## config.mk

```make
export PLATFORM = asap7
export DESIGN_NAME = miriscv_decode_queue_flat
export DESIGN_NICKNAME = d
export VERILOG_FILES = /design/src/rtl/miriscv_decode_queue_if.sv /design/src/rtl/miriscv_decode_queue.sv /design/src/flat_wrapper.sv
export SDC_FILE = /design/constraint.sdc
export NUM_CORES = 1
export LEC_CHECK = 0
export BUFFER_PORTS_ARGS = -buffer_cell BUFx2_ASAP7_75t_R
export CAP_MARGIN = 20
export CORE_AREA = 1.2 1.2 29.2 29.4
export CORNER = TC
export DETAILED_ROUTE_END_ITERATION = 10
export DIE_AREA = 0 0 30.4 30.6
export HOLD_SLACK_MARGIN = 10.0
export PLACE_DENSITY_LB_ADDON = 0.25
export SYNTH_ARGS = -nofsm -noshare
export SYNTH_HDL_FRONTEND = slang
export SYNTH_SLANG_ARGS = --single-unit
```

## constraint.sdc

```tcl
# times in ps, capacitances in fF
create_clock -name clk_i -period 470 [get_ports clk_i]
set_input_delay 117.5 -clock clk_i [delete_from_list [all_inputs] [get_ports clk_i]]
set_output_delay 117.5 -clock clk_i [all_outputs]
set_load 1 [all_outputs]
```

## src/rtl/miriscv_decode_queue_if.sv

```systemverilog
// miriscv_decode_queue_if: fetch-side input and decoded-bundle output handshake of the decode queue
interface miriscv_decode_queue_if #(parameter int CNT_WIDTH = 16);
  logic                 flush;
  logic [31:0]          instr;
  logic [31:0]          pc;
  logic                 in_valid;
  logic                 in_ready;
  logic                 out_valid;
  logic                 out_ready;
  logic [31:0]          out_instr;
  logic [31:0]          out_pc;
  logic [1:0]           ex_op_a_sel;
  logic [2:0]           ex_op_b_sel;
  logic [4:0]           alu_op;
  logic                 mdu_req;
  logic [2:0]           mdu_op;
  logic                 mem_req;
  logic                 mem_we;
  logic [2:0]           mem_size;
  logic                 gpr_we_a;
  logic                 wb_src_sel;
  logic                 illegal_instr;
  logic                 branch;
  logic                 jal;
  logic                 jalr;
  logic [CNT_WIDTH-1:0] illegal_cnt;
  modport master (
    output flush, instr, pc, in_valid, out_ready,
    input  in_ready, out_valid, out_instr, out_pc, ex_op_a_sel, ex_op_b_sel, alu_op, mdu_req, mdu_op,
           mem_req, mem_we, mem_size, gpr_we_a, wb_src_sel, illegal_instr, branch, jal, jalr, illegal_cnt
  );
  modport slave (
    input  flush, instr, pc, in_valid, out_ready,
    output in_ready, out_valid, out_instr, out_pc, ex_op_a_sel, ex_op_b_sel, alu_op, mdu_req, mdu_op,
           mem_req, mem_we, mem_size, gpr_we_a, wb_src_sel, illegal_instr, branch, jal, jalr, illegal_cnt
  );
endinterface

```

## src/rtl/miriscv_decode_queue.sv

```systemverilog
// miriscv_decode_queue: FIFO-buffered RV32I(M) decode stage with a registered handshaked output bundle
module miriscv_decode_queue #(
  parameter int DEPTH     = 4,
  parameter bit M_EXT     = 1'b0,
  parameter int CNT_WIDTH = 16
) (
  input logic clk_i,
  input logic rst_i,
  miriscv_decode_queue_if.slave q
);
  localparam int AW = $clog2(DEPTH);
  localparam logic [1:0] OP_A_CURR_PC = 2'd1;
  localparam logic [1:0] OP_A_ZERO    = 2'd2;
  localparam logic [2:0] OP_B_IMM_I   = 3'd1;
  localparam logic [2:0] OP_B_IMM_U   = 3'd2;
  localparam logic [2:0] OP_B_IMM_S   = 3'd3;
  localparam logic [2:0] OP_B_INCR    = 3'd4;
  localparam logic       WB_LSU_DATA  = 1'b1;
  typedef struct packed {
    logic [31:0] instr;
    logic [31:0] pc;
    logic [1:0]  op_a;
    logic [2:0]  op_b;
    logic [4:0]  alu;
    logic        mdu_req;
    logic [2:0]  mdu_op;
    logic        mem_req;
    logic        mem_we;
    logic [2:0]  mem_size;
    logic        gpr_we;
    logic        wb;
    logic        illegal;
    logic        branch;
    logic        jal;
    logic        jalr;
  } bundle_t;
  localparam bundle_t RST = '{mem_size: 3'd2, default: '0};
  logic [31:0]          instr_mem [DEPTH];
  logic [31:0]          pc_mem [DEPTH];
  logic [AW-1:0]        wr_ptr, rd_ptr;
  logic [AW:0]          count;
  logic                 push, pop, ok, valid;
  logic [31:0]          hi;
  logic [2:0]           f3;
  logic [6:0]           f7;
  logic [CNT_WIDTH-1:0] cnt;
  bundle_t              d, b;
  assign q.in_ready = count < (AW+1)'(DEPTH);
  assign push = q.in_valid & q.in_ready;
  assign pop = (count != '0) & (~valid | q.out_ready);
  assign hi = instr_mem[rd_ptr];
  assign f3 = hi[14:12];
  assign f7 = hi[31:25];
  always_comb begin
    d = RST;
    d.instr = hi;
    d.pc = pc_mem[rd_ptr];
    ok = 1'b0;
    case (hi[6:2])
      5'b01101: begin ok = 1'b1; d.op_a = OP_A_ZERO; d.op_b = OP_B_IMM_U; d.gpr_we = 1'b1; end
      5'b00101: begin ok = 1'b1; d.op_a = OP_A_CURR_PC; d.op_b = OP_B_IMM_U; d.gpr_we = 1'b1; end
      5'b11011: begin ok = 1'b1; d.op_a = OP_A_CURR_PC; d.op_b = OP_B_INCR; d.gpr_we = 1'b1; d.jal = 1'b1; end
      5'b11001: begin ok = f3 == 3'b000; d.op_a = OP_A_CURR_PC; d.op_b = OP_B_INCR; d.gpr_we = 1'b1; d.jalr = 1'b1; end
      5'b11000: begin ok = f3[2:1] != 2'b01; d.alu = {2'b11, f3}; d.branch = 1'b1; end
      5'b00000: begin
        ok = f3 != 3'b011 && f3[2:1] != 2'b11;
        d.op_b = OP_B_IMM_I;
        d.mem_req = 1'b1;
        d.gpr_we = 1'b1;
        d.wb = WB_LSU_DATA;
        d.mem_size = f3;
      end
      5'b01000: begin
        ok = !f3[2] && f3 != 3'b011;
        d.op_b = OP_B_IMM_S;
        d.mem_req = 1'b1;
        d.mem_we = 1'b1;
        d.mem_size = f3;
      end
      5'b00100: begin
        ok = f3 == 3'b001 ? f7 == 7'h00 : f3 == 3'b101 ? (f7 == 7'h00 || f7 == 7'h20) : 1'b1;
        d.op_b = OP_B_IMM_I;
        d.alu = {1'b0, f3 == 3'b101 && f7[5], f3};
        d.gpr_we = 1'b1;
      end
      5'b01100: begin
        ok = f7 == 7'h00 || (f7 == 7'h20 && (f3 == 3'b000 || f3 == 3'b101)) || (M_EXT && f7 == 7'h01);
        d.alu = f7 == 7'h01 ? 5'd0 : {1'b0, f7[5], f3};
        d.mdu_req = f7 == 7'h01;
        d.mdu_op = f7 == 7'h01 ? f3 : 3'd0;
        d.gpr_we = 1'b1;
      end
      5'b00011: ok = f3 == 3'b000;
      5'b11100: ok = hi == 32'h0000_0073 || hi == 32'h0010_0073;
      default:  ok = 1'b0;
    endcase
    if (!ok || hi[1:0] != 2'b11) begin
      d = RST;
      d.instr = hi;
      d.pc = pc_mem[rd_ptr];
      d.illegal = 1'b1;
    end
  end
  always_ff @(posedge clk_i)
    if (push) begin
      instr_mem[wr_ptr] <= q.instr;
      pc_mem[wr_ptr] <= q.pc;
    end
  always_ff @(posedge clk_i) begin
    if (rst_i || q.flush) begin
      wr_ptr <= '0;
      rd_ptr <= '0;
      count <= '0;
      valid <= 1'b0;
      b <= RST;
    end else begin
      wr_ptr <= wr_ptr + AW'(push);
      rd_ptr <= rd_ptr + AW'(pop);
      count <= count + (AW+1)'(push) - (AW+1)'(pop);
      valid <= pop | (valid & ~q.out_ready);
      b <= pop ? d : b;
    end
    cnt <= rst_i ? '0 : cnt + CNT_WIDTH'(valid & q.out_ready & b.illegal & ~&cnt);
  end
  assign q.out_valid = valid;
  assign q.out_instr = b.instr;
  assign q.out_pc = b.pc;
  assign q.ex_op_a_sel = b.op_a;
  assign q.ex_op_b_sel = b.op_b;
  assign q.alu_op = b.alu;
  assign q.mdu_req = b.mdu_req;
  assign q.mdu_op = b.mdu_op;
  assign q.mem_req = b.mem_req;
  assign q.mem_we = b.mem_we;
  assign q.mem_size = b.mem_size;
  assign q.gpr_we_a = b.gpr_we;
  assign q.wb_src_sel = b.wb;
  assign q.illegal_instr = b.illegal;
  assign q.branch = b.branch;
  assign q.jal = b.jal;
  assign q.jalr = b.jalr;
  assign q.illegal_cnt = cnt;
endmodule
```

## src/flat_wrapper.sv

```systemverilog
// flat-port wrapper written by rule: the top's interface ports become plain ports
module miriscv_decode_queue_flat 
#(
  parameter int DEPTH     = 4,
  parameter bit M_EXT     = 1'b0,
  parameter int CNT_WIDTH = 16
)
  (clk_i, rst_i, q_flush, q_instr, q_pc, q_in_valid, q_out_ready, q_in_ready, q_out_valid, q_out_instr, q_out_pc, q_ex_op_a_sel, q_ex_op_b_sel, q_alu_op, q_mdu_req, q_mdu_op, q_mem_req, q_mem_we, q_mem_size, q_gpr_we_a, q_wb_src_sel, q_illegal_instr, q_branch, q_jal, q_jalr, q_illegal_cnt);
  miriscv_decode_queue_if #(.CNT_WIDTH(CNT_WIDTH)) q_i ();
  input logic clk_i;
  input logic rst_i;
  input wire logic [$bits(q_i.flush)-1:0] q_flush;
  input wire logic [$bits(q_i.instr)-1:0] q_instr;
  input wire logic [$bits(q_i.pc)-1:0] q_pc;
  input wire logic [$bits(q_i.in_valid)-1:0] q_in_valid;
  input wire logic [$bits(q_i.out_ready)-1:0] q_out_ready;
  output wire logic [$bits(q_i.in_ready)-1:0] q_in_ready;
  output wire logic [$bits(q_i.out_valid)-1:0] q_out_valid;
  output wire logic [$bits(q_i.out_instr)-1:0] q_out_instr;
  output wire logic [$bits(q_i.out_pc)-1:0] q_out_pc;
  output wire logic [$bits(q_i.ex_op_a_sel)-1:0] q_ex_op_a_sel;
  output wire logic [$bits(q_i.ex_op_b_sel)-1:0] q_ex_op_b_sel;
  output wire logic [$bits(q_i.alu_op)-1:0] q_alu_op;
  output wire logic [$bits(q_i.mdu_req)-1:0] q_mdu_req;
  output wire logic [$bits(q_i.mdu_op)-1:0] q_mdu_op;
  output wire logic [$bits(q_i.mem_req)-1:0] q_mem_req;
  output wire logic [$bits(q_i.mem_we)-1:0] q_mem_we;
  output wire logic [$bits(q_i.mem_size)-1:0] q_mem_size;
  output wire logic [$bits(q_i.gpr_we_a)-1:0] q_gpr_we_a;
  output wire logic [$bits(q_i.wb_src_sel)-1:0] q_wb_src_sel;
  output wire logic [$bits(q_i.illegal_instr)-1:0] q_illegal_instr;
  output wire logic [$bits(q_i.branch)-1:0] q_branch;
  output wire logic [$bits(q_i.jal)-1:0] q_jal;
  output wire logic [$bits(q_i.jalr)-1:0] q_jalr;
  output wire logic [$bits(q_i.illegal_cnt)-1:0] q_illegal_cnt;
  assign q_i.flush = q_flush;
  assign q_i.instr = q_instr;
  assign q_i.pc = q_pc;
  assign q_i.in_valid = q_in_valid;
  assign q_i.out_ready = q_out_ready;
  assign q_in_ready = q_i.in_ready;
  assign q_out_valid = q_i.out_valid;
  assign q_out_instr = q_i.out_instr;
  assign q_out_pc = q_i.out_pc;
  assign q_ex_op_a_sel = q_i.ex_op_a_sel;
  assign q_ex_op_b_sel = q_i.ex_op_b_sel;
  assign q_alu_op = q_i.alu_op;
  assign q_mdu_req = q_i.mdu_req;
  assign q_mdu_op = q_i.mdu_op;
  assign q_mem_req = q_i.mem_req;
  assign q_mem_we = q_i.mem_we;
  assign q_mem_size = q_i.mem_size;
  assign q_gpr_we_a = q_i.gpr_we_a;
  assign q_wb_src_sel = q_i.wb_src_sel;
  assign q_illegal_instr = q_i.illegal_instr;
  assign q_branch = q_i.branch;
  assign q_jal = q_i.jal;
  assign q_jalr = q_i.jalr;
  assign q_illegal_cnt = q_i.illegal_cnt;
  miriscv_decode_queue #(.DEPTH(DEPTH), .M_EXT(M_EXT), .CNT_WIDTH(CNT_WIDTH)) u_core (.clk_i(clk_i), .rst_i(rst_i), .q(q_i));
endmodule
```

## asap7_excerpts/config.mk

```make
# Some lines of asap7/config.mk
# The design's config.mk overrides what is set with ?=.
export DONT_USE_CELLS          = *x1p*_ASAP7* *xp*_ASAP7*
export DONT_USE_CELLS          += SDF* ICG*
export IO_PLACER_H             ?= M4
export IO_PLACER_V             ?= M5
export MIN_ROUTING_LAYER       ?= M2
export MIN_CLK_ROUTING_LAYER   ?= M4
export MAX_ROUTING_LAYER       ?= M7
```

## asap7_excerpts/tech.lef

```lef
# Some lines of asap7/lef/asap7_tech_1x_201209.lef
LAYER M1
  TYPE ROUTING ;
  DIRECTION VERTICAL ;
  PITCH 0.036 ;
  WIDTH 0.018 ;
END M1
LAYER M2
  TYPE ROUTING ;
  DIRECTION HORIZONTAL ;
  WIDTH 0.018 ;
  PITCH 0.045 0.036 ;
END M2
LAYER M3
  TYPE ROUTING ;
  DIRECTION VERTICAL ;
  PITCH 0.036 ;
  WIDTH 0.018 ;
END M3
LAYER M4
  TYPE ROUTING ;
  DIRECTION HORIZONTAL ;
  PITCH 0.048 ;
  WIDTH 0.024 ;
END M4
LAYER M5
  TYPE ROUTING ;
  DIRECTION VERTICAL ;
  PITCH 0.048 ;
  WIDTH 0.024 ;
END M5
LAYER M6
  TYPE ROUTING ;
  DIRECTION HORIZONTAL ;
  PITCH 0.064 ;
  WIDTH 0.032 ;
END M6
LAYER M7
  TYPE ROUTING ;
  DIRECTION VERTICAL ;
  PITCH 0.064 ;
  WIDTH 0.032 ;
  TYPE ROUTING ;
  DIRECTION VERTICAL ;
END M7
# Some lines of asap7/lef/asap7sc7p5t_28_R_1x_220121a.lef
SITE asap7sc7p5t
  CLASS CORE ;
  SIZE 0.054 BY 0.270 ;
END asap7sc7p5t
```

## asap7_excerpts/setRC.tcl

```tcl
# Some lines of asap7/setRC.tcl
# Resistance in kohm and capacitance in fF, per um of wire. Final timing uses extracted values instead.
set_layer_rc -layer M2 -resistance 4.62311E-02 -capacitance 1.84542E-01
set_layer_rc -layer M3 -resistance 3.63251E-02 -capacitance 1.53955E-01
set_layer_rc -layer M4 -resistance 2.03083E-02 -capacitance 1.89434E-01
set_layer_rc -layer M5 -resistance 1.93005E-02 -capacitance 1.71593E-01
set_layer_rc -layer M6 -resistance 1.18619E-02 -capacitance 1.76146E-01
set_layer_rc -layer M7 -resistance 1.25311E-02 -capacitance 1.47030E-01
set_wire_rc -signal -resistance 3.23151E-02 -capacitance 1.73323E-01
set_wire_rc -clock -resistance 5.13971E-02 -capacitance 1.44549E-01
```

## asap7_excerpts/cells.lib

```liberty
/* Excerpt of the cell library that the flow read, with its values unchanged. Cells: for some kinds
   of gate, the type with the most total area after synthesis of the first run. Some cells of the
   worst setup path after synthesis of the first run are included. Some of that path's arcs have
   their delay table, with only the index points near the path's slews and loads. Of an arc's
   conditions, only those that set its delay on the path are kept. All files have the units and
   conditions of the first. Everything else is left out. */
/* asap7/lib/NLDM/asap7sc7p5t_AO_RVT_TT_nldm_211120.lib.gz */
library (asap7sc7p5t_AO_RVT_TT_nldm_211120) {
  delay_model : table_lookup;
  capacitive_load_unit (1,ff);
  leakage_power_unit : "1pW";
  time_unit : "1ps";
  voltage_unit : "1V";
  nom_temperature : 25;
  nom_voltage : 0.7;
  operating_conditions (PVT_0P7V_25C) {
    process : 1;
    temperature : 25;
    voltage : 0.7;
  }
  cell (AO21x1_ASAP7_75t_R) {
    area : 0.08748;
    leakage_power () {
      value : 121.333;
    }
    pin (Y) {
      direction : output;
      function : "(A1 * A2) + (B)";
    }
    pin (A1) {
      direction : input;
      capacitance : 0.556025;
    }
    pin (A2) {
      direction : input;
      capacitance : 0.57002;
    }
    pin (B) {
      direction : input;
      capacitance : 0.570737;
    }
  }
}
/* asap7/lib/NLDM/asap7sc7p5t_OA_RVT_TT_nldm_211120.lib.gz */
library (asap7sc7p5t_OA_RVT_TT_nldm_211120) {
  cell (OA211x2_ASAP7_75t_R) {
    area : 0.11664;
    leakage_power () {
      value : 158.446;
    }
    pin (Y) {
      direction : output;
      function : "(A1 * B * C) + (A2 * B * C)";
    }
    pin (A1) {
      direction : input;
      capacitance : 0.488092;
    }
    pin (A2) {
      direction : input;
      capacitance : 0.516908;
    }
    pin (B) {
      direction : input;
      capacitance : 0.393812;
    }
    pin (C) {
      direction : input;
      capacitance : 0.404454;
    }
  }
}
/* asap7/lib/NLDM/asap7sc7p5t_SEQ_RVT_TT_nldm_220123.lib */
library (asap7sc7p5t_SEQ_RVT_TT_nldm_220123) {
  cell (DFFHQNx1_ASAP7_75t_R) {
    area : 0.2916;
    leakage_power () {
      value : 229.737;
    }
    pin (QN) {
      direction : output;
      function : "IQN";
    }
    pin (CLK) {
      direction : input;
      capacitance : 0.474736;
    }
    pin (D) {
      direction : input;
      capacitance : 0.558822;
    }
    ff (IQN,IQNN) {
      clocked_on : "CLK";
      next_state : "!D";
    }
  }
}
/* asap7/lib/NLDM/asap7sc7p5t_SIMPLE_RVT_TT_nldm_211120.lib.gz */
library (asap7sc7p5t_SIMPLE_RVT_TT_nldm_211120) {
  lu_table_template (delay_template_7x7_x1) {
    variable_1 : input_net_transition;
    variable_2 : total_output_net_capacitance;
  }
  cell (AND2x2_ASAP7_75t_R) {
    area : 0.08748;
    pin (Y) {
      direction : output;
      function : "(A * B)";
      timing () {
        related_pin : "B";
        timing_sense : positive_unate;
        timing_type : combinational;
        cell_rise (delay_template_7x7_x1) {
          index_1 ("5, 10");
          index_2 ("1.44, 2.88, 5.76");
          values ( \
            "19.3874, 22.9997, 29.2926", \
            "21.042, 24.6474, 30.9179" \
          );
        }
      }
    }
    pin (A) {
      direction : input;
      capacitance : 0.483326;
    }
    pin (B) {
      direction : input;
      capacitance : 0.526322;
    }
  }
  cell (NAND2x1_ASAP7_75t_R) {
    area : 0.08748;
    pin (Y) {
      direction : output;
      function : "(!A) + (!B)";
      timing () {
        related_pin : "B";
        timing_sense : negative_unate;
        timing_type : combinational;
        cell_fall (delay_template_7x7_x1) {
          index_1 ("5, 10");
          index_2 ("0.72, 1.44");
          values ( \
            "6.5223, 8.65977", \
            "8.14373, 10.2745" \
          );
        }
      }
    }
    pin (A) {
      direction : input;
      capacitance : 0.990183;
    }
    pin (B) {
      direction : input;
      capacitance : 0.990331;
    }
  }
  cell (NOR2x1_ASAP7_75t_R) {
    area : 0.08748;
    leakage_power () {
      value : 82.0628;
    }
    pin (Y) {
      direction : output;
      function : "(!A * !B)";
    }
    pin (A) {
      direction : input;
      capacitance : 1.00136;
    }
    pin (B) {
      direction : input;
      capacitance : 1.01718;
    }
  }
  cell (OR3x1_ASAP7_75t_R) {
    area : 0.08748;
    pin (Y) {
      direction : output;
      function : "(A) + (B) + (C)";
      timing () {
        related_pin : "C";
        timing_sense : positive_unate;
        timing_type : combinational;
        cell_fall (delay_template_7x7_x1) {
          index_1 ("20, 40, 80");
          index_2 ("1.44, 2.88, 5.76");
          values ( \
            "34.7543, 40.6799, 50.9759", \
            "38.4776, 44.4442, 54.7112", \
            "43.9123, 50.0861, 60.5315" \
          );
        }
      }
    }
    pin (A) {
      direction : input;
      capacitance : 0.591509;
    }
    pin (B) {
      direction : input;
      capacitance : 0.553062;
    }
    pin (C) {
      direction : input;
      capacitance : 0.553348;
    }
  }
  cell (OR4x1_ASAP7_75t_R) {
    area : 0.10206;
    pin (Y) {
      direction : output;
      function : "(A) + (B) + (C) + (D)";
      timing () {
        related_pin : "D";
        timing_sense : positive_unate;
        timing_type : combinational;
        cell_fall (delay_template_7x7_x1) {
          index_1 ("10, 20, 40, 80");
          index_2 ("2.88, 5.76");
          values ( \
            "48.3407, 59.393", \
            "50.2253, 61.2706", \
            "53.5922, 64.6341", \
            "58.8766, 70.0989" \
          );
        }
      }
    }
    pin (A) {
      direction : input;
      capacitance : 0.596175;
    }
    pin (B) {
      direction : input;
      capacitance : 0.551855;
    }
    pin (C) {
      direction : input;
      capacitance : 0.547777;
    }
    pin (D) {
      direction : input;
      capacitance : 0.567232;
    }
  }
  cell (OR5x1_ASAP7_75t_R) {
    area : 0.11664;
    pin (Y) {
      direction : output;
      function : "(A) + (B) + (C) + (D) + (E)";
      timing () {
        related_pin : "D";
        timing_sense : positive_unate;
        timing_type : combinational;
        cell_fall (delay_template_7x7_x1) {
          index_1 ("5, 10");
          index_2 ("1.44, 2.88");
          values ( \
            "49.2115, 56.4954", \
            "50.3696, 57.6235" \
          );
        }
      }
    }
    pin (A) {
      direction : input;
      capacitance : 0.516661;
    }
    pin (B) {
      direction : input;
      capacitance : 0.469667;
    }
    pin (C) {
      direction : input;
      capacitance : 0.468006;
    }
    pin (D) {
      direction : input;
      capacitance : 0.468636;
    }
    pin (E) {
      direction : input;
      capacitance : 0.505944;
    }
  }
  cell (XNOR2x2_ASAP7_75t_R) {
    area : 0.16038;
    pin (Y) {
      direction : output;
      function : "(A * B) + (!A * !B)";
      timing () {
        related_pin : "B";
        timing_sense : negative_unate;
        timing_type : combinational;
        when : "!A";
        cell_rise (delay_template_7x7_x1) {
          index_1 ("20, 40");
          index_2 ("1.44, 2.88");
          values ( \
            "32.7222, 36.0274", \
            "37.669, 40.9712" \
          );
        }
      }
    }
    pin (A) {
      direction : input;
      capacitance : 0.972655;
    }
    pin (B) {
      direction : input;
      capacitance : 0.940348;
    }
  }
}
```

# Use of the excerpt's cells after synthesis of the first run
# synth_cells_by_type
lib_cell	count	area_um2
DFFHQNx1	364	106.142
NOR2x1	283	24.757
AO21x1	273	23.882
OA211x2	188	21.928
NAND2x1	145	12.685
OR3x1	68	5.949
OR4x1	20	2.041
AND2x2	20	1.750
XNOR2x2	10	1.604
OR5x1	1	0.117
other types (26)	464	31.493
total	1836	232.347

# Cell delays on the worst setup path before layout of the first run
# No wires, ideal clock.
# synth_path_start
kind	input-to-reg
input_arrival_ps	117.5
# synth_arcs
lib_cell	pins	edges	input_slew_ps	fanout	load_cap_fF	cell_delay_ps	t_out_ps
NAND2x1	B -> Y	rise -> fall	0.0	1	0.47	4.2	121.7
OR5x1	D -> Y	fall -> fall	9.1	4	2.60	56.0	177.7
OR3x1	C -> Y	fall -> fall	29.7	3	2.34	40.3	218.0
OR3x1	C -> Y	fall -> fall	23.1	5	3.45	43.3	261.3
OR4x1	D -> Y	fall -> fall	30.0	4	2.88	51.9	313.2
OR3x1	C -> Y	fall -> fall	29.0	3	1.96	38.6	351.8
XNOR2x2	B -> Y	fall -> rise	20.6	1	0.53	30.8	382.5
AND2x2	B -> Y	rise -> rise	8.8	1	0.56	18.5	401.0
# synth_path_end
arrival_time_ps	401.0
required_ps	452.7
setup_slack_ps	51.8

==> flow_metrics.py, run 1 <==
metrics = {
    "final_layout": {
        "diodes": 0,
        "final_area_sq_um": 254,
        "syn2layout_area_growth_pct": 9.39,
        "fill_cells": 3684,
        "drive_gt1_share_pct": 25.2,
        "nets": 1999,
    },
    "detailed_routing": {
        "drt-wirelength-per-cell_um": 2.30,
        "antenna_left": 0,
        "drt_pass1_iterations": 4,
        "vias": 15000,
        "vias_per_cell": 6.80,
        "routed_wl_um": 5080,
        "first_iter_violations": 363,
        "drc": 0,
    },
    "sta": {
        "setup_ws_ps": 10.6,
        "finalCriticalPeriod_ps": 459,
        "hold_viol": 0,
        "max_freq_ghz": 2.18,
        "holdWs_ps": 42.3,
        "rsz0062_at_grt": "false",
        "relSlewSlack_pct": 29.6,
        "setup_viol": 0,
        "fin_crit_sh_pct": 97.7,
        "final_max_slew_viol_count": 0,
        "skew_ps": 11.1,
        "finalSetupTns_ps": 0,
        "worst_pin_slew_ps": 225,
    },
    "synthesis": {
        "yosysWarnings": 1,
        "synth-simple-area-share_pct": 22.4,
        "synth_common_cells": "364 x DFFHQNx1, 283 x NOR2x1, 273 x AO21x1",
        "synth_area_leader_cell": "DFFHQNx1",
        "avgSynthCellArea_sq_um": 0.127,
        "yosysSeqAreaShare_pct": 45.7,
        "synth.top_cell.area_share_pct": 45.7,
        "syn-instance-count": 1836,
        "synth-compound-area-share_pct": 22.0,
        "synthXorXnorAreaFrac_pct": 0.759,
        "synth_most_common_cell": "DFFHQNx1",
        "ys_ff_latch": 364,
        "synth_comb_area_leader": "simple AND/OR/NAND/NOR gates",
        "async_reset_ff_share_pct": 0,
        "synth.distinct_cells": 36,
        "syn_area_sq_um": 232,
        "synthTopCellsByArea": "DFFHQNx1 46%, NOR2x1 11%, AO21x1 10%",
        "synthFlopType": "DFFHQNx1",
        "synthAdderAreaFrac_pct": 0.144,
    },
    "placed_design": {
        "preCtsSetupSlack_ps": 24.7,
        "dpl_cell_area_sq_um": 245,
        "io_buffers": 171,
        "gp_congestion": 0.528,
        "dp_hpwl_um": 3370,
    },
    "clock_tree": {
        "clk_pin_slew_ps": 17,
        "cts_buffers": 22,
        "ctsHtreeMaxLevel": 1,
        "cts_resized": 0,
        "clkSinkCount": 364,
        "cts_tree": "built",
        "cts_setup_buffers": 0,
        "holdBufCountCts": 0,
        "cts_buffer_depth": 3,
        "clock-root-buffer": "BUFx8",
        "clock_latency_ps": 97,
    },
    "grt": {
        "grt-ovfl-total": 0,
        "grt_use_m4_pct": 1.39,
        "grt_pass1_vias": 13800,
        "grt-busiest-layer": "M2",
        "grt_util_m3_pct": 12.2,
        "grt_first_pass_wirelength_um": 7630,
        "grtUsagem2_pct": 15.5,
        "grt_max_degree": 80,
        "grt_usage_pct": 6.36,
    },
    "setup_path": {
        "rr_endpoint": "u_core.q.alu_op[0]",
        "rr_worst_depth": 10,
        "endpoint_kind": "register",
        "criticalPathCategory": "register to register",
        "cp-start-kind": "register",
        "reg2reg_slack_ps": 11,
        "rr_startpoint": "u_core.rd_ptr[0]",
        "critPathArrivalTime_ps": 536,
        "cp_max_fo": 67,
        "critical_path_required_ps": 546,
    },
    "pwr": {
        "seqPwrFrac_pct": 49.8,
        "p_leak_uw": 0.219,
        "switching_power_uw": 746,
        "clkPwrFrac_pct": 26.5,
        "intPower_uw": 1880,
        "p_sw_share_pct": 28.4,
        "combPwrFrac_pct": 23.7,
        "power_density_nw_per_um2": 10300,
        "peakVddDrop_mv": 3.55,
        "p_total_uw": 2630,
    },
    "floorplanning": {
        "die_w_um": 30.4,
        "die_area_sq_um": 930,
        "rows": 103,
        "ios": 176,
        "start_util_pct": 29.9,
        "core_area_sq_um": 776,
        "die_y_um": 30.6,
    },
    "hold_path": {
        "holdPathStages": 2,
        "worstHoldPathType": "primary input to register",
        "hold_path_end": "u_core.q.illegal_cnt[15]",
        "holdCritStartpoint": "rst_i",
    },
    "flow_run": {
        "cap_violations": 0,
    },
    "status": {
        "status": "complete, no violations",
    },
}
==> how the worst max path moves through the flow <==
stage / startpoint / end / slack, ps / depth (start not counted)
2_1_floorplan: q_out_ready / u_core.q.illegal_cnt[14] / 52 / 8
3_3_place_gp: q_out_ready / u_core.q.illegal_cnt[14] / 29 / 9
3_5_place_dp: q_out_ready / u_core.q.illegal_cnt[14] / 25 / 9
4_1_cts: u_core.rd_ptr[0] / u_core.q.ex_op_b_sel[0] / 31 / 10
5_1_grt: u_core.rd_ptr[0] / u_core.q.ex_op_b_sel[0] / 6 / 10
6_report: u_core.rd_ptr[0] / u_core.q.alu_op[0] / 11 / 10
==> metrics by stage <==
| step | std cells | utilization [%] |
|---|---|---|
| after global placement | 2163 | 31.6 |
| final | 2203 | 32.7 |
| after floorplan | 1839 | - |
| after global routing | 2203 | 32.7 |
| after CTS | 2203 | 32.7 |
| after detailed placement | 2163 | 31.6 |
==> metal layers <==
metal  wire [um]  vias up  part of all wire [%]
M7             0        -                     0
M6             0        0                     0
M5           230        0                   4.5
M4           303      133                   6.0
M3          2270      578                    45
M2          2280     8076                    45
M1             -     6190                     -
==> final cells by class <==
| cell class | instances | area [sq um] | area share, % |
|---|---|---|---|
| tie | 4 | 0.175 | 0.0688 |
| multi-input combinational | 1102 | 105 | 41.4 |
| tap | 258 | 7.52 | 2.96 |
| sequential | 364 | 106 | 41.8 |
| clock inverter | 7 | 0.933 | 0.367 |
| timing repair buffer | 199 | 15.7 | 6.19 |
| clock buffer | 33 | 8.08 | 3.18 |
| inverter | 236 | 10.3 | 4.07 |
==> power by group through the flow <==
stage	combinational [uW]	clock, uW	sequential (uW)
CTS	627	712	1310
floorplan	544	0	1330
global route	662	740	1320
global placement	619	0	1340
finish	623	697	1310
detailed placement	624	0	1340
==> critical path: stages, from the launching register on <==
cell,delay [ps]
DFFHQNx3,77
BUFx6f,40
OA211x2,62
OR4x1,46
NOR2x1,13
AND4x1,33
AO32x1,29
AOI211x1,18
BUFx3,32
OR4x1,42
AOI21x1,13
==> cell usage in the layout (no fill, tap or decap), drive strengths merged <==
cell type,Yosys,routed
AO22,3,3
OA21,13,13
DFFHQN,364,364
OA22,1,1
AND4,4,4
OR3,68,68
XOR2,1,1
TIELO,1,4
FA,1,1
AOI21,10,10
NAND2,145,145
OR4,20,20
AND3,24,24
NOR2,284,284
OR2,12,12
INV,236,242
OR5,1,1
AND2,20,20
AOI22,1,1
NAND3,1,1
BUF,133,232
CKINVDC,0,1
OAI22,3,3
XNOR2,10,10
NOR3,4,4
AO21,273,273
OA211,188,188
AOI211,2,2
OAI21,9,9
MAJ,1,1
AO32,3,3
==> state kept, by name, indices dropped and copies added, names as in the netlist <==
| signal | flops |
|---|---|
| u_core.count | 3 |
| u_core.q.ex_op_b_sel | 3 |
| u_core.q.mem_we | 1 |
| u_core.q.mem_size | 3 |
| u_core.q.jalr | 1 |
| u_core.wr_ptr | 2 |
| u_core.q.illegal_instr | 1 |
| u_core.q.gpr_we_a | 1 |
| u_core.q.jal | 1 |
| u_core.q.out_valid | 1 |
| u_core.instr_mem | 128 |
| u_core.pc_mem | 128 |
| u_core.q.out_instr | 32 |
| u_core.q.ex_op_a_sel | 2 |
| u_core.q.illegal_cnt | 16 |
| u_core.q.wb_src_sel | 1 |
| u_core.rd_ptr | 2 |
| u_core.q.out_pc | 32 |
| u_core.q.mem_req | 1 |
| u_core.q.alu_op | 5 |
==> logic make-up after synthesis <==
group,Yosys count
AND/OR/NAND/NOR,583
AO/OA/AOI/OAI,506
buffers and inverters,369
flip-flops,364
XOR/XNOR,11
adder cells (fa/ha/maj),2
other,1
No activity file was read; power rests on OpenSTA's default activity.
==> run 2: changes to the inputs <==
--- a/config.mk
+++ b/config.mk
@@ -12,6 +12,7 @@
 export DETAILED_ROUTE_END_ITERATION = 10
 export DIE_AREA = 0 0 30.4 30.6
 export HOLD_SLACK_MARGIN = 10.0
+export MAX_ROUTING_LAYER = M5
 export PLACE_DENSITY_LB_ADDON = 0.25
 export SYNTH_ARGS = -nofsm -noshare
 export SYNTH_HDL_FRONTEND = slang
==> run 2 against run 1 <==
Effect of this change:
- utilization is 0.25 points higher
- via count rose by 0.31%
- worst hold slack improved by 1.6 ps
- critical path depth stayed put
- highest routed layer unchanged
- cell area is 0.76% higher
==> flow_metrics.py, run 2 (synthesis gave the netlist of run 1 again) <==
metrics = {
    "sta": {
        "finalSetupTns_ps": 0,
        "final_max_slew_viol_count": 0,
        "fin_crit_sh_pct": 93.7,
        "skew_ps": 9.72,
        "hold_viol": 0,
        "finalCriticalPeriod_ps": 440,
        "rsz0062_at_grt": "false",
        "relSlewSlack_pct": 38.5,
        "setup_ws_ps": 29.7,
        "setup_viol": 0,
        "max_freq_ghz": 2.27,
        "worst_pin_slew_ps": 197,
        "holdWs_ps": 43.9,
    },
    "clock_tree": {
        "holdBufCountCts": 0,
        "clock_latency_ps": 94,
        "clk_pin_slew_ps": 16,
        "cts_buffer_depth": 3,
        "clkSinkCount": 364,
        "cts_resized": 0,
        "cts_tree": "built",
        "cts_buffers": 23,
        "cts_setup_buffers": 0,
        "clock-root-buffer": "BUFx8",
        "ctsHtreeMaxLevel": 1,
    },
    "final_layout": {
        "final_cell_mix": "362 x DFFHQNx1, 283 x NOR2x1, 273 x AO21x1, 235 x INVx1, 188 x OA211x2",
        "post-route-util_pct": 33.0,
        "syn2layout_area_growth_pct": 10.2,
        "fill_cells": 3675,
        "diodes": 0,
        "final_area_sq_um": 256,
        "drive_gt1_share_pct": 25.3,
        "nets": 2001,
        "final_common_cell": "DFFHQNx1",
        "largest_registers": "u_core.instr_mem (128), u_core.pc_mem (128)",
    },
    "floorplanning": {
        "ios": 176,
        "die_area_sq_um": 930,
        "start_util_pct": 29.9,
        "rows": 103,
        "die_y_um": 30.6,
        "die_w_um": 30.4,
        "core_area_sq_um": 776,
    },
    "placed_design": {
        "preCtsSetupSlack_ps": 23.6,
        "dp_hpwl_um": 3330,
        "dpl_cell_area_sq_um": 245,
        "gp_congestion": 0.571,
        "io_buffers": 171,
    },
    "grt": {
        "grt-ovfl-total": 0,
        "grt_max_degree": 84,
        "grt_pass1_vias": 14000,
        "grt_first_pass_wirelength_um": 7760,
        "grt_usage_pct": 8.40,
    },
    "status": {
        "status": "complete, no violations",
    },
    "setup_path": {
        "rr_startpoint": "u_core.rd_ptr[1]",
        "cp-start-kind": "register",
        "rr_endpoint": "u_core.q.wb_src_sel",
        "criticalPathCategory": "register to register",
        "critPathArrivalTime_ps": 524,
        "rr_worst_depth": 10,
        "reg2reg_slack_ps": 30,
        "cp_max_fo": 66,
        "endpoint_kind": "register",
        "critical_path_required_ps": 554,
    },
    "detailed_routing": {
        "wl_m2_um": 2330,
        "routed_wl_um": 5090,
        "drc": 0,
        "first_iter_violations": 407,
        "drt_pass1_iterations": 4,
        "m3_wirelength_um": 2180,
        "vias": 15000,
        "wl_m4_um": 293,
        "drt-wirelength-per-cell_um": 2.31,
        "antenna_left": 0,
        "vias_per_cell": 6.81,
    },
    "hold_path": {
        "holdPathStages": 2,
        "hold_path_end": "u_core.q.illegal_cnt[6]",
        "worstHoldPathType": "primary input to register",
        "holdCritStartpoint": "rst_i",
    },
    "pwr": {
        "p_leak_uw": 0.222,
        "peakVddDrop_mv": 4.09,
        "power_density_nw_per_um2": 10600,
    },
    "flow_run": {
        "cap_violations": 0,
    },
}
run 2: cell types whose count changed in the layout (fill, tap and decap cells not counted), moves of 2 or more:
cell	before	now
BUFx10	5	7
BUFx2	175	172
BUFx24	0	3
BUFx3	15	17
run 2: how the worst max path moves through the flow:
| stage | startpoint | endpoint |
|---|---|---|
| 2_1_floorplan | q_out_ready | u_core.q.illegal_cnt[14] |
| 3_3_place_gp | q_out_ready | u_core.q.illegal_cnt[14] |
| 3_5_place_dp | q_out_ready | u_core.q.illegal_cnt[14] |
| 4_1_cts | u_core.rd_ptr[1] | u_core.q.mem_size[2] |
| 5_1_grt | u_core.rd_ptr[1] | u_core.q.mem_size[2] |
| 6_report | u_core.rd_ptr[1] | u_core.q.wb_src_sel |
run 2: worst max-delay path, stage by stage, from the launching register on:
cell and delay [ps]:
DFFHQNx2 65, BUFx10 44, OA211x2 54, OR2x2 40
AND2x2 36, OA211x2 37, OR4x1 40, AOI211x1 15
BUFx3 30, NOR3x2 25, AO32x1 35
run 2: metrics by stage:
step,std cells,total power [uW]
4_1_cts,2205,2750
2_1_floorplan,1839,1870
5_1_grt,2205,2820
3_5_place_dp,2164,1960
3_3_place_gp,2164,1960
6_report,2205,2730
run 2: power by group:
group	switching (uW)	internal, uW
logic	295	328
clock network	345	450
registers	117	1190
total	757	1970
run 2: metal layers:
metal,GRT usage [%],part of all wire [%],vias up
M6,-,0,0
M7,-,0,-
M3,11.9,43,531
M5,2.39,5.6,0
M2,16.1,46,8149
M1,-,-,6194
M4,1.38,5.8,150
run 2: layout make-up:
type / count / area [sq um] / share of cell area [%]
flip-flops and latches: 364 / 106 / 41.5
multi-input cells: 1102 / 105 / 41.1
repair buffers: 200 / 15.8 / 6.15
inverters: 236 / 10.3 / 4.04
clock buffers: 35 / 9.78 / 3.82
well taps: 258 / 7.52 / 2.94
clock inverters: 6 / 1.14 / 0.444
tie cells: 4 / 0.175 / 0.0683
==> run 3: changes to the inputs <==
--- a/config.mk
+++ b/config.mk
@@ -9,11 +9,13 @@
 export CAP_MARGIN = 20
 export CORE_AREA = 1.2 1.2 29.2 29.4
 export CORNER = TC
+export CTS_BUF_LIST = BUFx8_ASAP7_75t_R
 export DETAILED_ROUTE_END_ITERATION = 10
 export DIE_AREA = 0 0 30.4 30.6
 export HOLD_SLACK_MARGIN = 10.0
 export MAX_ROUTING_LAYER = M5
 export PLACE_DENSITY_LB_ADDON = 0.25
+export RECOVER_POWER = 25
 export SYNTH_ARGS = -nofsm -noshare
 export SYNTH_HDL_FRONTEND = slang
 export SYNTH_SLANG_ARGS = --single-unit
==> run 3 against run 2 <==
Effect of this change:
- the flow now finishes with violations (slew limit)
- clock skew down 3.2 ps
- sequential share of layout area is essentially flat
- fmax is 1.1% higher
- global-route usage rose by 0.19 points
- power decreased by 0.45%
- clock-buffer cell count up 25
- utilization barely moved
- cell count is 2.0% higher
- via count is 1.5% higher
- worst setup slack improved by 4.6 ps
- combinational power about the same
- critical path type unchanged
- largest cell class unchanged
==> flow_metrics.py, run 3 (synthesis gave the netlist of run 1 again) <==
metrics = {
    "status": {
        "status": "finished with violations",
        "violations": "slew limit",
    },
    "setup_path": {
        "cp_top_family": "simple AND/OR/NAND/NOR gates",
        "critical_path_required_ps": 551,
        "cp_common_cell": "OA211x2",
        "rr_startpoint": "u_core.rd_ptr[0]",
        "path_buf_inv": 2,
        "endpoint_kind": "register",
        "cp_slowest_cell": "DFFHQNx3",
        "crit_chain": "BUFx6f -> NAND2x1 -> OA211x2 -> OR2x2 -> AND2x2 -> OA211x2 -> OR4x1 -> AOI211x1 -> BUFx3 -> NOR3x2 -> AO32x1",
        "rr_worst_depth": 11,
        "rr_endpoint": "u_core.q.mem_size[2]",
        "crit_path_max_incr_delay_ps": 70,
        "cp-start-kind": "register",
        "cp_max_fo": 35,
        "reg2reg_slack_ps": 34,
        "critPathArrivalTime_ps": 516,
        "criticalPathCategory": "register to register",
    },
    "sta": {
        "setup_viol": 0,
        "max_freq_ghz": 2.30,
        "fin_crit_sh_pct": 92.7,
        "holdWs_ps": 51.7,
        "hold_viol": 0,
        "skew_ps": 6.49,
        "setup_ws_ps": 34.3,
        "relSlewSlack_pct": -25.4,
        "final_max_slew_viol_count": 320,
        "finalCriticalPeriod_ps": 436,
        "rsz0062_at_grt": "false",
        "finalSetupTns_ps": 0,
        "worst_pin_slew_ps": 401,
    },
    "pwr": {
        "power_density_nw_per_um2": 10600,
        "p_leak_uw": 0.219,
        "peakVddDrop_mv": 3.06,
    },
    "clock_tree": {
        "clock_latency_ps": 88,
        "clkSinkCount": 364,
        "cts_buffers": 49,
        "cts_tree": "built",
        "ctsHtreeMaxLevel": 2,
        "holdBufCountCts": 0,
        "clk_pin_slew_ps": 14,
        "cts_buffer_depth": 3,
        "clock-root-buffer": "BUFx8",
        "cts_resized": 0,
        "cts_setup_buffers": 0,
    },
    "final_layout": {
        "diodes": 0,
        "final_area_sq_um": 256,
        "final_common_cell": "DFFHQNx1",
        "drive_gt1_share_pct": 26.0,
        "syn2layout_area_growth_pct": 10.4,
        "largest_registers": "u_core.instr_mem (128), u_core.pc_mem (128)",
        "fill_cells": 3707,
        "final_cell_mix": "362 x DFFHQNx1, 283 x NOR2x1, 273 x AO21x1, 254 x INVx1, 188 x OA211x2",
        "stdcell_count": 2249,
        "nets": 2027,
    },
    "hold_path": {
        "worstHoldPathType": "primary input to register",
        "holdCritStartpoint": "rst_i",
        "hold_path_end": "u_core.q.illegal_cnt[6]",
        "holdPathStages": 2,
    },
    "floorplanning": {
        "ios": 176,
        "die_area_sq_um": 930,
        "die_w_um": 30.4,
        "rows": 103,
        "core_area_sq_um": 776,
        "start_util_pct": 29.9,
        "die_y_um": 30.6,
    },
    "detailed_routing": {
        "wl_m2_um": 2320,
        "antenna_left": 0,
        "m3_wirelength_um": 2190,
        "vias": 15200,
        "vias_per_cell": 6.78,
        "routed.top_layer": "M5",
        "first_iter_violations": 325,
        "drc": 0,
        "drt_pass1_iterations": 6,
        "wl_m4_um": 340,
        "drt-wirelength-per-cell_um": 2.30,
        "routed_wl_um": 5170,
    },
    "grt": {
        "grt_first_pass_wirelength_um": 7870,
        "grt_usage_pct": 8.59,
        "grt-ovfl-total": 0,
        "grt_max_degree": 84,
        "grt_pass1_vias": 14300,
    },
    "placed_design": {
        "dpl_cell_area_sq_um": 245,
        "dp_hpwl_um": 3330,
        "io_buffers": 171,
        "gp_congestion": 0.571,
        "placed_cells": 2164,
        "preCtsSetupSlack_ps": 23.6,
    },
    "flow_run": {
        "cap_violations": 0,
    },
}
==> run 3: metrics by stage <==
stage               utilization, %  total power [uW]
global placement              31.6              1960
detailed placement            31.6              1960
floorplan                        -              1870
CTS                           33.1              2740
finish                        33.0              2710
global route                  33.0              2820
==> run 3: area by class of cell <==
cell class              instances  area, sq um  area share (%)
clock buffers                  60         10.5            4.09
clock inverters                25         1.28           0.500
inverters                     236         10.3            4.03
multi-input cells            1102          105            41.0
flip-flops and latches        364          106            41.4
well taps                     258         7.52            2.93
tie cells                       4        0.175          0.0682
repair buffers                200         15.2            5.93
==> run 3: power breakdown <==
part	total [uW]	internal [uW]	switching, uW	leakage (uW)
Sequential	1310	1190	117	0.0817
Clock	779	441	338	0.0153
Combinational	624	329	295	0.122
==> run 3: worst max-delay path by stage <==
stage | from | to | slack, ps | cells past startpoint
finish | u_core.rd_ptr[0] | u_core.q.mem_size[2] | 34 | 11
global route | u_core.rd_ptr[0] | u_core.q.mem_size[2] | 21 | 11
CTS | u_core.rd_ptr[0] | u_core.q.mem_size[2] | 37 | 11
detailed placement | q_out_ready | u_core.q.illegal_cnt[14] | 24 | 9
global placement | q_out_ready | u_core.q.illegal_cnt[14] | 26 | 9
floorplan | q_out_ready | u_core.q.illegal_cnt[14] | 52 | 8
==> run 3: metal layers <==
layer,track usage (%),vias up
M2,15.9,8222
M7,-,-
M1,-,6264
M6,-,0
M3,11.9,580
M4,1.92,176
M5,2.74,0
